<file path="config.mk">
export PLATFORM = ihp-sg13g2
export DESIGN_NAME = weighted_rr_bus_arbiter_flat
export DESIGN_NICKNAME = d
export VERILOG_FILES = /design/src/rtl/weighted_rr_bus_arbiter_if.sv /design/src/rtl/weighted_rr_bus_arbiter.sv /design/src/flat_wrapper.sv
export SDC_FILE = /design/constraint.sdc
export NUM_CORES = 1
export LEC_CHECK = 0
export ABC_CLOCK_PERIOD_IN_PS = 10300
export BUFFER_PORTS_ARGS = -buffer_cell sg13g2_buf_2
export CORE_MARGIN = 25
export CORE_UTILIZATION = 44
export CTS_CLUSTER_SIZE = 5
export DETAILED_ROUTE_END_ITERATION = 8
export GPL_TIMING_DRIVEN = 1
export PLACE_DENSITY_LB_ADDON = 0.25
export SLEW_MARGIN = 10
export SYNTH_ARGS = -nofsm -noshare
export SYNTH_HDL_FRONTEND = slang
export SYNTH_SLANG_ARGS = --single-unit
</file>
<file path="constraint.sdc">
create_clock -name clk -period 10.3 [get_ports clk]
set_input_delay 3.09 -clock clk [delete_from_list [all_inputs] [get_ports clk]]
set_output_delay 3.09 -clock clk [all_outputs]
set_load 0.05 [all_outputs]
</file>
<file path="src/rtl/weighted_rr_bus_arbiter_if.sv">
`default_nettype none
// ============================================================================
// Module   : weighted_rr_bus_arbiter_if
// Brief    : Request/grant and configuration bundle for the weighted
//            round-robin bus arbiter.
// Revision : 1.0 - initial release
// ============================================================================
interface weighted_rr_bus_arbiter_if #(
    parameter int NUM_MASTERS = 8,
    parameter int ID_W        = 3
);
    logic [NUM_MASTERS-1:0] req;
    logic [NUM_MASTERS-1:0] grant;
    logic                   grant_valid;
    logic [ID_W-1:0]        grant_id;
    logic                   config_wr;
    logic [3:0]             config_addr;
    logic [7:0]             config_data;

    // Requesters and software side
    modport master (
        output req, config_wr, config_addr, config_data,
        input  grant, grant_valid, grant_id
    );

    // Arbiter side
    modport slave (
        input  req, config_wr, config_addr, config_data,
        output grant, grant_valid, grant_id
    );
endinterface
`default_nettype wire

</file>
<file path="src/rtl/weighted_rr_bus_arbiter.sv">
`default_nettype none
// ============================================================================
// Module   : weighted_rr_bus_arbiter
// Brief    : NUM_MASTERS-way bus arbiter, round-robin or fixed priority,
//            with per-master weighted hold time and per-master enable.
// Revision : 1.0 - initial release
// ============================================================================
module weighted_rr_bus_arbiter #(
    parameter int NUM_MASTERS = 8,
    parameter int WEIGHT_W    = 4,
    parameter int ID_W        = 3
) (
    input  wire logic                 clk,
    input  wire logic                 reset,
    weighted_rr_bus_arbiter_if.slave  bus
);

    typedef enum logic [0:0] {
        ST_IDLE = 1'b0,
        ST_OWN  = 1'b1
    } state_t;

    localparam logic [ID_W:0]     C_NM_EXT = (ID_W+1)'(NUM_MASTERS);
    localparam logic [ID_W-1:0]   C_LAST   = ID_W'(NUM_MASTERS-1);
    localparam logic [WEIGHT_W-1:0] C_ONE  = WEIGHT_W'(1);

    state_t                   state_q, state_d;
    logic [NUM_MASTERS-1:0]   grant_q, grant_d;
    logic [ID_W-1:0]          grant_id_q, grant_id_d;
    logic                     grant_valid_q, grant_valid_d;
    logic [WEIGHT_W-1:0]      credit_q, credit_d;
    logic [ID_W-1:0]          rr_ptr_q, rr_ptr_d;
    logic                     mode_q;
    logic [NUM_MASTERS-1:0]   enable_q;
    logic [WEIGHT_W-1:0]      weight_q [NUM_MASTERS];

    logic [NUM_MASTERS-1:0]   elig;
    logic [NUM_MASTERS-1:0]   hold_mask;
    logic [NUM_MASTERS-1:0]   arb_mask;
    logic [ID_W-1:0]          next_ptr;
    logic [ID_W-1:0]          arb_ptr;
    logic [ID_W-1:0]          scan_base;
    logic [ID_W:0]            scan;
    logic [ID_W-1:0]          win;
    logic                     found;
    logic                     do_arb;
    logic [WEIGHT_W-1:0]      hold_w;
    logic [WEIGHT_W-1:0]      win_w;

    // Next-state: holder bookkeeping, then a single arbitration scan whose
    // mask/start point depend on why the arbitration happens.
    always_comb begin
        elig                  = bus.req & enable_q;
        hold_mask             = '0;
        hold_mask[grant_id_q] = 1'b1;
        next_ptr              = (grant_id_q == C_LAST) ? '0 : grant_id_q + 1'b1;
        hold_w                = (weight_q[grant_id_q] == '0) ? C_ONE : weight_q[grant_id_q];

        state_d       = state_q;
        grant_d       = grant_q;
        grant_id_d    = grant_id_q;
        grant_valid_d = grant_valid_q;
        credit_d      = credit_q;
        rr_ptr_d      = rr_ptr_q;
        do_arb        = 1'b0;
        arb_mask      = elig;
        arb_ptr       = rr_ptr_q;

        case (state_q)
            ST_IDLE: do_arb = 1'b1;
            ST_OWN: begin
                if (!elig[grant_id_q]) begin
                    // Holder dropped its request or was disabled
                    do_arb   = 1'b1;
                    rr_ptr_d = next_ptr;
                    arb_ptr  = next_ptr;
                end else if (credit_q > C_ONE) begin
                    credit_d = credit_q - C_ONE;
                end else if ((elig & ~hold_mask) != '0) begin
                    // Credit spent and someone else waits: hand over
                    do_arb   = 1'b1;
                    rr_ptr_d = next_ptr;
                    arb_ptr  = next_ptr;
                    arb_mask = elig & ~hold_mask;
                end else begin
                    // Nobody else wants the bus: keep it without a bubble
                    credit_d = hold_w;
                end
            end
            default: state_d = ST_IDLE;
        endcase

        // Fixed priority is a scan that always starts at index 0
        scan_base = mode_q ? '0 : arb_ptr;
        found     = 1'b0;
        win       = '0;
        scan      = '0;
        for (int i = 0; i < NUM_MASTERS; i++) begin
            scan = {1'b0, scan_base} + (ID_W+1)'(i);
            if (scan >= C_NM_EXT) begin
                scan = scan - C_NM_EXT;
            end
            if (!found && arb_mask[scan[ID_W-1:0]]) begin
                found = 1'b1;
                win   = scan[ID_W-1:0];
            end
        end
        win_w = (weight_q[win] == '0) ? C_ONE : weight_q[win];

        if (do_arb) begin
            if (found) begin
                state_d       = ST_OWN;
                grant_d       = '0;
                grant_d[win]  = 1'b1;
                grant_id_d    = win;
                grant_valid_d = 1'b1;
                credit_d      = win_w;
            end else begin
                state_d       = ST_IDLE;
                grant_d       = '0;
                grant_id_d    = '0;
                grant_valid_d = 1'b0;
                credit_d      = '0;
            end
        end
    end

    // State, registered outputs and configuration registers
    always_ff @(posedge clk or posedge reset) begin
        if (reset) begin
            state_q       <= ST_IDLE;
            grant_q       <= '0;
            grant_id_q    <= '0;
            grant_valid_q <= 1'b0;
            credit_q      <= '0;
            rr_ptr_q      <= '0;
            mode_q        <= 1'b0;
            enable_q      <= '1;
            for (int i = 0; i < NUM_MASTERS; i++) begin
                weight_q[i] <= C_ONE;
            end
        end else begin
            state_q       <= state_d;
            grant_q       <= grant_d;
            grant_id_q    <= grant_id_d;
            grant_valid_q <= grant_valid_d;
            credit_q      <= credit_d;
            rr_ptr_q      <= rr_ptr_d;
            if (bus.config_wr) begin
                if (bus.config_addr == 4'h0) begin
                    mode_q <= bus.config_data[0];
                end
                if (bus.config_addr == 4'h1) begin
                    enable_q <= bus.config_data[NUM_MASTERS-1:0];
                end
                for (int i = 0; i < NUM_MASTERS; i++) begin
                    if (bus.config_addr == 4'(i + 2)) begin
                        weight_q[i] <= bus.config_data[WEIGHT_W-1:0];
                    end
                end
            end
        end
    end

    assign bus.grant       = grant_q;
    assign bus.grant_id    = grant_id_q;
    assign bus.grant_valid = grant_valid_q;

endmodule
`default_nettype wire

</file>
<file path="src/flat_wrapper.sv">
// flat-port wrapper written by rule: the top's interface ports become plain ports
module weighted_rr_bus_arbiter_flat 
#(
    parameter int NUM_MASTERS = 8,
    parameter int WEIGHT_W    = 4,
    parameter int ID_W        = 3
)
  (clk, reset, bus_req, bus_config_wr, bus_config_addr, bus_config_data, bus_grant, bus_grant_valid, bus_grant_id);
  weighted_rr_bus_arbiter_if #(.NUM_MASTERS(NUM_MASTERS), .ID_W(ID_W)) bus_i ();
  input  wire logic clk;
  input  wire logic reset;
  input wire logic [$bits(bus_i.req)-1:0] bus_req;
  input wire logic [$bits(bus_i.config_wr)-1:0] bus_config_wr;
  input wire logic [$bits(bus_i.config_addr)-1:0] bus_config_addr;
  input wire logic [$bits(bus_i.config_data)-1:0] bus_config_data;
  output wire logic [$bits(bus_i.grant)-1:0] bus_grant;
  output wire logic [$bits(bus_i.grant_valid)-1:0] bus_grant_valid;
  output wire logic [$bits(bus_i.grant_id)-1:0] bus_grant_id;
  assign bus_i.req = bus_req;
  assign bus_i.config_wr = bus_config_wr;
  assign bus_i.config_addr = bus_config_addr;
  assign bus_i.config_data = bus_config_data;
  assign bus_grant = bus_i.grant;
  assign bus_grant_valid = bus_i.grant_valid;
  assign bus_grant_id = bus_i.grant_id;
  weighted_rr_bus_arbiter #(.NUM_MASTERS(NUM_MASTERS), .WEIGHT_W(WEIGHT_W), .ID_W(ID_W)) u_core (.clk(clk), .reset(reset), .bus(bus_i));
endmodule
</file>
==> results of run 1 <==
## kinds of logic (layout without fill, tap and decap cells)
group                  after synthesis  count (layout)
AO/OA/AOI/OAI                      120             120
XOR/XNOR                             6               6
buffers and inverters               75             115
flip-flops                          60              60
multiplexers                        70              70
AND/OR/NAND/NOR                    189             189
## metrics by stage
stage / setup WS [ns] / hold WS (ns)
2_1_floorplan: 4.33 / 0.263
3_3_place_gp: 3.57 / 0.278
3_5_place_dp: 3.42 / 0.280
4_1_cts: 3.76 / 0.289
5_1_grt: 3.37 / 0.302
6_report: 3.66 / 0.283
## worst max-delay path, cell delays in order
cell      delay [ns]
buf_2           0.05
nor2b_1         0.33
a21oi_1         0.15
a21oi_1         0.12
or4_1           0.17
a21o_1          0.15
buf_1           0.19
a22oi_1         0.30
a221oi_1        0.42
mux4_1          0.34
nand3_1         0.13
or4_1           0.20
a22oi_1         0.29
buf_1           0.24
buf_1           0.18
nand2b_1        0.09
mux4_1          0.20
o21ai_1         0.05
a22oi_1         0.08
o21ai_1         0.05
## registers in the layout, summed over array words and instances, names as in the netlist
name / flops
u_core.weight_q: 32
u_core.rr_ptr_q: 3
u_core.credit_q: 4
u_core.bus.grant_id: 3
u_core.mode_q: 1
u_core.bus.grant: 8
u_core.enable_q: 8
u_core.bus.grant_valid: 1
## path summary, 6_finish.rpt
kind	start	cells past startpoint	slack, ns	endpoint
worst min register to register	u_core.enable_q[0]	2	0.28	u_core.enable_q[0]
worst min-delay path	u_core.enable_q[0]	2	0.28	u_core.enable_q[0]
worst max register to register	u_core.bus.grant_id[1]	21	6.24	u_core.credit_q[0]
min in group asynchronous	reset	2	3.10	u_core.weight_q[19]
worst max-delay path	bus_req[7]	20	3.66	u_core.credit_q[0]
max in group asynchronous	reset	4	6.65	u_core.bus.grant[1]
## Yosys cell counts (3+ instances only)
cell	number
a21o_1	9
a21oi_1	28
a21oi_2	3
a221oi_1	18
a22oi_1	25
and2_1	13
and3_1	7
buf_1	25
buf_2	11
buf_4	7
buf_8	3
dfrbpq_1	60
inv_1	28
mux2_1	55
mux4_1	15
nand2_1	49
nand2b_1	8
nand3_1	13
nand3b_1	3
nand4_1	5
nor2_1	31
nor2b_1	27
nor3_1	11
o21ai_1	37
or2_1	8
or3_1	3
xnor2_1	5
## final cells by class
cell class | instances | share of cell area [%]
Multi-Input combinational cell | 385 | 53.3
Clock inverter | 4 | 0.251
Clock buffer | 17 | 4.52
Inverter | 29 | 1.84
Sequential cell | 60 | 33.9
Timing Repair Buffer | 65 | 6.16
## layer usage
layer	part of all wire [%]	wire length [um]	global-route usage, %
Metal2	51	8390	16.2
Metal3	45	7480	10.5
Metal4	3.8	623	0.0656
Metal5	0	0	0
==> impl_metrics.ini, run 1 <==
[status]
status = finished, violations left
violations = max-fanout violations

[clock_network]
cts_inserted_buffers = 17
cts_htree_levels = 4
cts.sinks = 60
cts_setup_buffers = 0
cts_tree = built
path_clk_slew_ns = 0.03
cts_hold_buf = 0
cts_buffer_depth = 2
worstSkewPairLatency_ns = 0.33
cts_resized = 0
cts_root_buffer = buf_4

[floorplan]
die_h_um = 186
initial_core_util_pct = 45.6
dieWidth_um = 186
dieArea_sq_um = 34700
io_pins = 35
core_sq_um = 17900
rows = 35
tapCellCount = 0

[detailed_routing]
wl_per_cell_um = 29.5
num_vias = 3987
ant_nets = 0
first_iter_violations = 280
first_pass_iters = 5
routed_wl_mm = 16.5
vias_per_cell = 7.12
post-route-drc-count = 0

[synth]
yosys-top-cells-area = dfrbpq_1 (36%), mux2_1 (12%), mux4_1 (7.0%)
synth.mux.area_fraction_pct = 19.2
synth-main-ff-cell = dfrbpq_1
synth_cell_types = 35
synth_compound_area_share_pct = 15.7
synthSimpleGateAreaFrac_pct = 20.6
avgSynthCellArea_sq_um = 15.7
yosysSeqAreaShare_pct = 36.0
syn-instance-count = 520
synth_top_area_share_pct = 36.0
synth_comb_area_leader = simple AND/OR/NAND/NOR gates
ys_ff_latch = 60
synth_nets = 543
yosysTopAreaCell = dfrbpq_1
synth_xor_area_share_pct = 1.07
syn_area_sq_um = 8170
yosysWarnings = 1

[sta]
tns_ns = 0
relSlewSlack_pct = 76.3
fmax_mhz = 151
rsz0062_at_grt = false
timing.final.crit_share_pct = 64.4
final_max_slew_viol_count = 0
fin_crit_ns = 6.64
hold_viol = 0
setup_violations = 0
tightest_slew_ns = 0.594
fanout_violations = 1
clock_skew_ns = 0.00470

[final_layout]
fin_area_sq_um = 8660
final_cell_count_no_fill = 560
nNetsFinal = 581
final_common_cell = dfrbpq_1
layout_common_cells = dfrbpq_1 (60), mux2_1 (55), nand2_1 (49)
diodes = 0
multi_input_area_sq_um = 4620
drive_gt1_share_pct = 10.7
fillers = 1039
final_core_util_pct = 48.4
area_growth_pct = 6.04
register_area_sq_um = 2940

[setup_path]
crit_fanout = 8
critPathArrivalTime_ns = 6.83
start_kind = input pin
worstSetupPathType = input pin to flip-flop
cp.required_ns = 10.50
crit_path_end_kind = flip-flop

[place]
placed_area_sq_um = 8250
gp_congestion = 0.510
io_buffers = 34
placed_cells = 539
hpwlAfterDp_mm = 13.4

[grt]
first_global_vias = 4020
grt_pass1_wl_mm = 25.9
grt_max_degree = 17
antenna_found_initial = 0
grt_usage_pct = 6.54
grt-ovfl-total = 0

[job]
drv_cap = 0

[hold_path]
hp-class = flip-flop to flip-flop
Power of run 1 is not shown: default switching activity piles up to over one toggle a cycle in this logic, so the estimate is an artifact.
==> run 2, diff against run 1 <==
--- a/config.mk
+++ b/config.mk
@@ -5,7 +5,7 @@
 export SDC_FILE = /design/constraint.sdc
 export NUM_CORES = 1
 export LEC_CHECK = 0
-export ABC_CLOCK_PERIOD_IN_PS = 10300
+export ABC_CLOCK_PERIOD_IN_PS = 6270
 export BUFFER_PORTS_ARGS = -buffer_cell sg13g2_buf_2
 export CORE_MARGIN = 25
 export CORE_UTILIZATION = 44
==> constraint.sdc (replaced) <==
create_clock -name clk -period 6.27 [get_ports clk]
set_input_delay 1.881 -clock clk [delete_from_list [all_inputs] [get_ports clk]]
set_output_delay 1.881 -clock clk [all_outputs]
set_load 0.05 [all_outputs]
==> run 2 against run 1 <==
The flow still finishes with violations (max-fanout violations). Worst hold slack improved by 0.0072 ns. Flip-flop and latch count unchanged. Cell area up 0.17%. Clock skew is 0.0057 ns higher. Register-to-register slack lost 4.0 ns. First-iteration DRC count rose by 6.1%. Routed wire length up 3.2%. Setup slack worse by 2.8 ns. Core utilization up 0.081 points. Non-clock buffer count is 2 higher. Critical path type unchanged. Highest routed layer unchanged.
==> impl_metrics.ini, run 2 (synthesis gave the netlist of run 1 again) <==
[place]
hpwlAfterDp_mm = 13.6
gp_congestion = 0.529
io_buffers = 34

[sta]
tightest_slew_ns = 0.561
fin_crit_ns = 5.38
clock_skew_ns = 0.0104
tns_ns = 0
rsz0062_at_grt = false
hold_viol = 0
fmax_mhz = 186
final_max_slew_viol_count = 0
timing.final.crit_share_pct = 85.9
fanout_violations = 1
setup_violations = 0
relSlewSlack_pct = 77.6

[detailed_routing]
first_iter_violations = 297
wl_per_cell_um = 30.3
ant_nets = 0
routed_wl_mm = 17.0
post-route-drc-count = 0
vias_per_cell = 7.07
first_pass_iters = 4
num_vias = 3975

[clock_network]
path_clk_slew_ns = 0.04
cts_buffer_depth = 2
cts_root_buffer = buf_4
cts_resized = 0
cts_htree_levels = 4
cts_inserted_buffers = 17
worstSkewPairLatency_ns = 0.33
cts_hold_buf = 0
cts_tree = built
cts_setup_buffers = 0
cts.sinks = 60

[hold_path]
hp-class = flip-flop to flip-flop
worstHoldPathCells = 2

[final_layout]
diodes = 0
nNetsFinal = 583
final_common_cell = dfrbpq_1
fillers = 1061
area_growth_pct = 6.22
largest_reg_flops = 32
layout_common_cells = dfrbpq_1 (60), mux2_1 (55), nand2_1 (49)
drive_gt1_share_pct = 10.7
top_register = u_core.weight_q

[setup_path]
r2r_slack_ns = 2.25
crit_slowest_cell = a22oi_1
crit_path_end_kind = flip-flop
crit_chain = buf_2 -> nor2b_1 -> a21oi_1 -> a21oi_1 -> or4_1 -> a21o_1 -> buf_1 -> mux2_1 -> buf_1 -> a21o_1 -> mux4_1 -> a21o_1 -> o21ai_1 -> nor2_1 -> a22oi_1 -> buf_1 -> inv_1 -> a221oi_1 -> o21ai_1 -> or3_1 -> o21ai_1
crit_fanout = 8
worstRegToRegCells = 21
cp.required_ns = 6.47
start_kind = input pin
critPathArrivalTime_ns = 5.59
worstSetupPathType = input pin to flip-flop
slowest_delay_ns = 0.34

[floorplan]
core_sq_um = 17900
tapCellCount = 0
rows = 35
dieArea_sq_um = 34700
dieWidth_um = 186
io_pins = 35
die_h_um = 186
initial_core_util_pct = 45.6

[grt]
grt_pass1_wl_mm = 26.9
grt_max_degree = 17
antenna_found_initial = 0
grt_usage_pct = 6.75
first_global_vias = 4097
grt-ovfl-total = 0

[status]
violations = max-fanout violations
status = finished, violations left

[job]
drv_cap = 0
run 2: layout make-up:
class | count | area, sq um | share of cell area, %
Inverter | 29 | 160 | 1.84
Multi-Input combinational cell | 385 | 4620 | 53.2
Clock inverter | 4 | 21.8 | 0.251
Sequential cell | 60 | 2940 | 33.9
Clock buffer | 17 | 392 | 4.52
Timing Repair Buffer | 67 | 548 | 6.31
run 2: final timing paths:
check,from,to
setup / recovery,bus_req[7],u_core.credit_q[0]
hold / removal,u_core.enable_q[6],u_core.enable_q[6]
setup reg to reg,u_core.bus.grant_id[0],u_core.credit_q[0]
hold reg to reg,u_core.enable_q[6],u_core.enable_q[6]
max in group asynchronous,reset,u_core.bus.grant[5]
min in group asynchronous,reset,u_core.enable_q[7]
run 2: layer usage:
metal / vias up / GRT usage [%] / wire length, um
Metal5: - / 0 / 0
Metal2: 1873 / 17.4 / 8930
Metal3: 106 / 10.3 / 7300
Metal1: 1996 / - / -
Metal4: 0 / 0.0787 / 795
run 2: worst max-delay path, delay by kind of cell:
family	cells	cell delay, ns
AO/OA/AOI/OAI	10	1.71
buffers and inverters	5	0.76
multiplexers	2	0.49
AND/OR/NAND/NOR	4	0.75
run 2: per-stage QoR:
step / cells / worst slack [ns] / instance area, sq um / hold slack, ns / util, %
global route: 562 / 0.665 / 8680 / 0.303 / 48.5
finish: 562 / 0.887 / 8680 / 0.290 / 48.5
global placement: 541 / 0.699 / 8260 / 0.278 / 46.1
detailed placement: 541 / 0.643 / 8260 / 0.285 / 46.1
CTS: 562 / 0.984 / 8680 / 0.294 / 48.5
floorplan: 520 / 1.51 / 8170 / 0.263 / -
Power of run 2 is left out for the same reason.
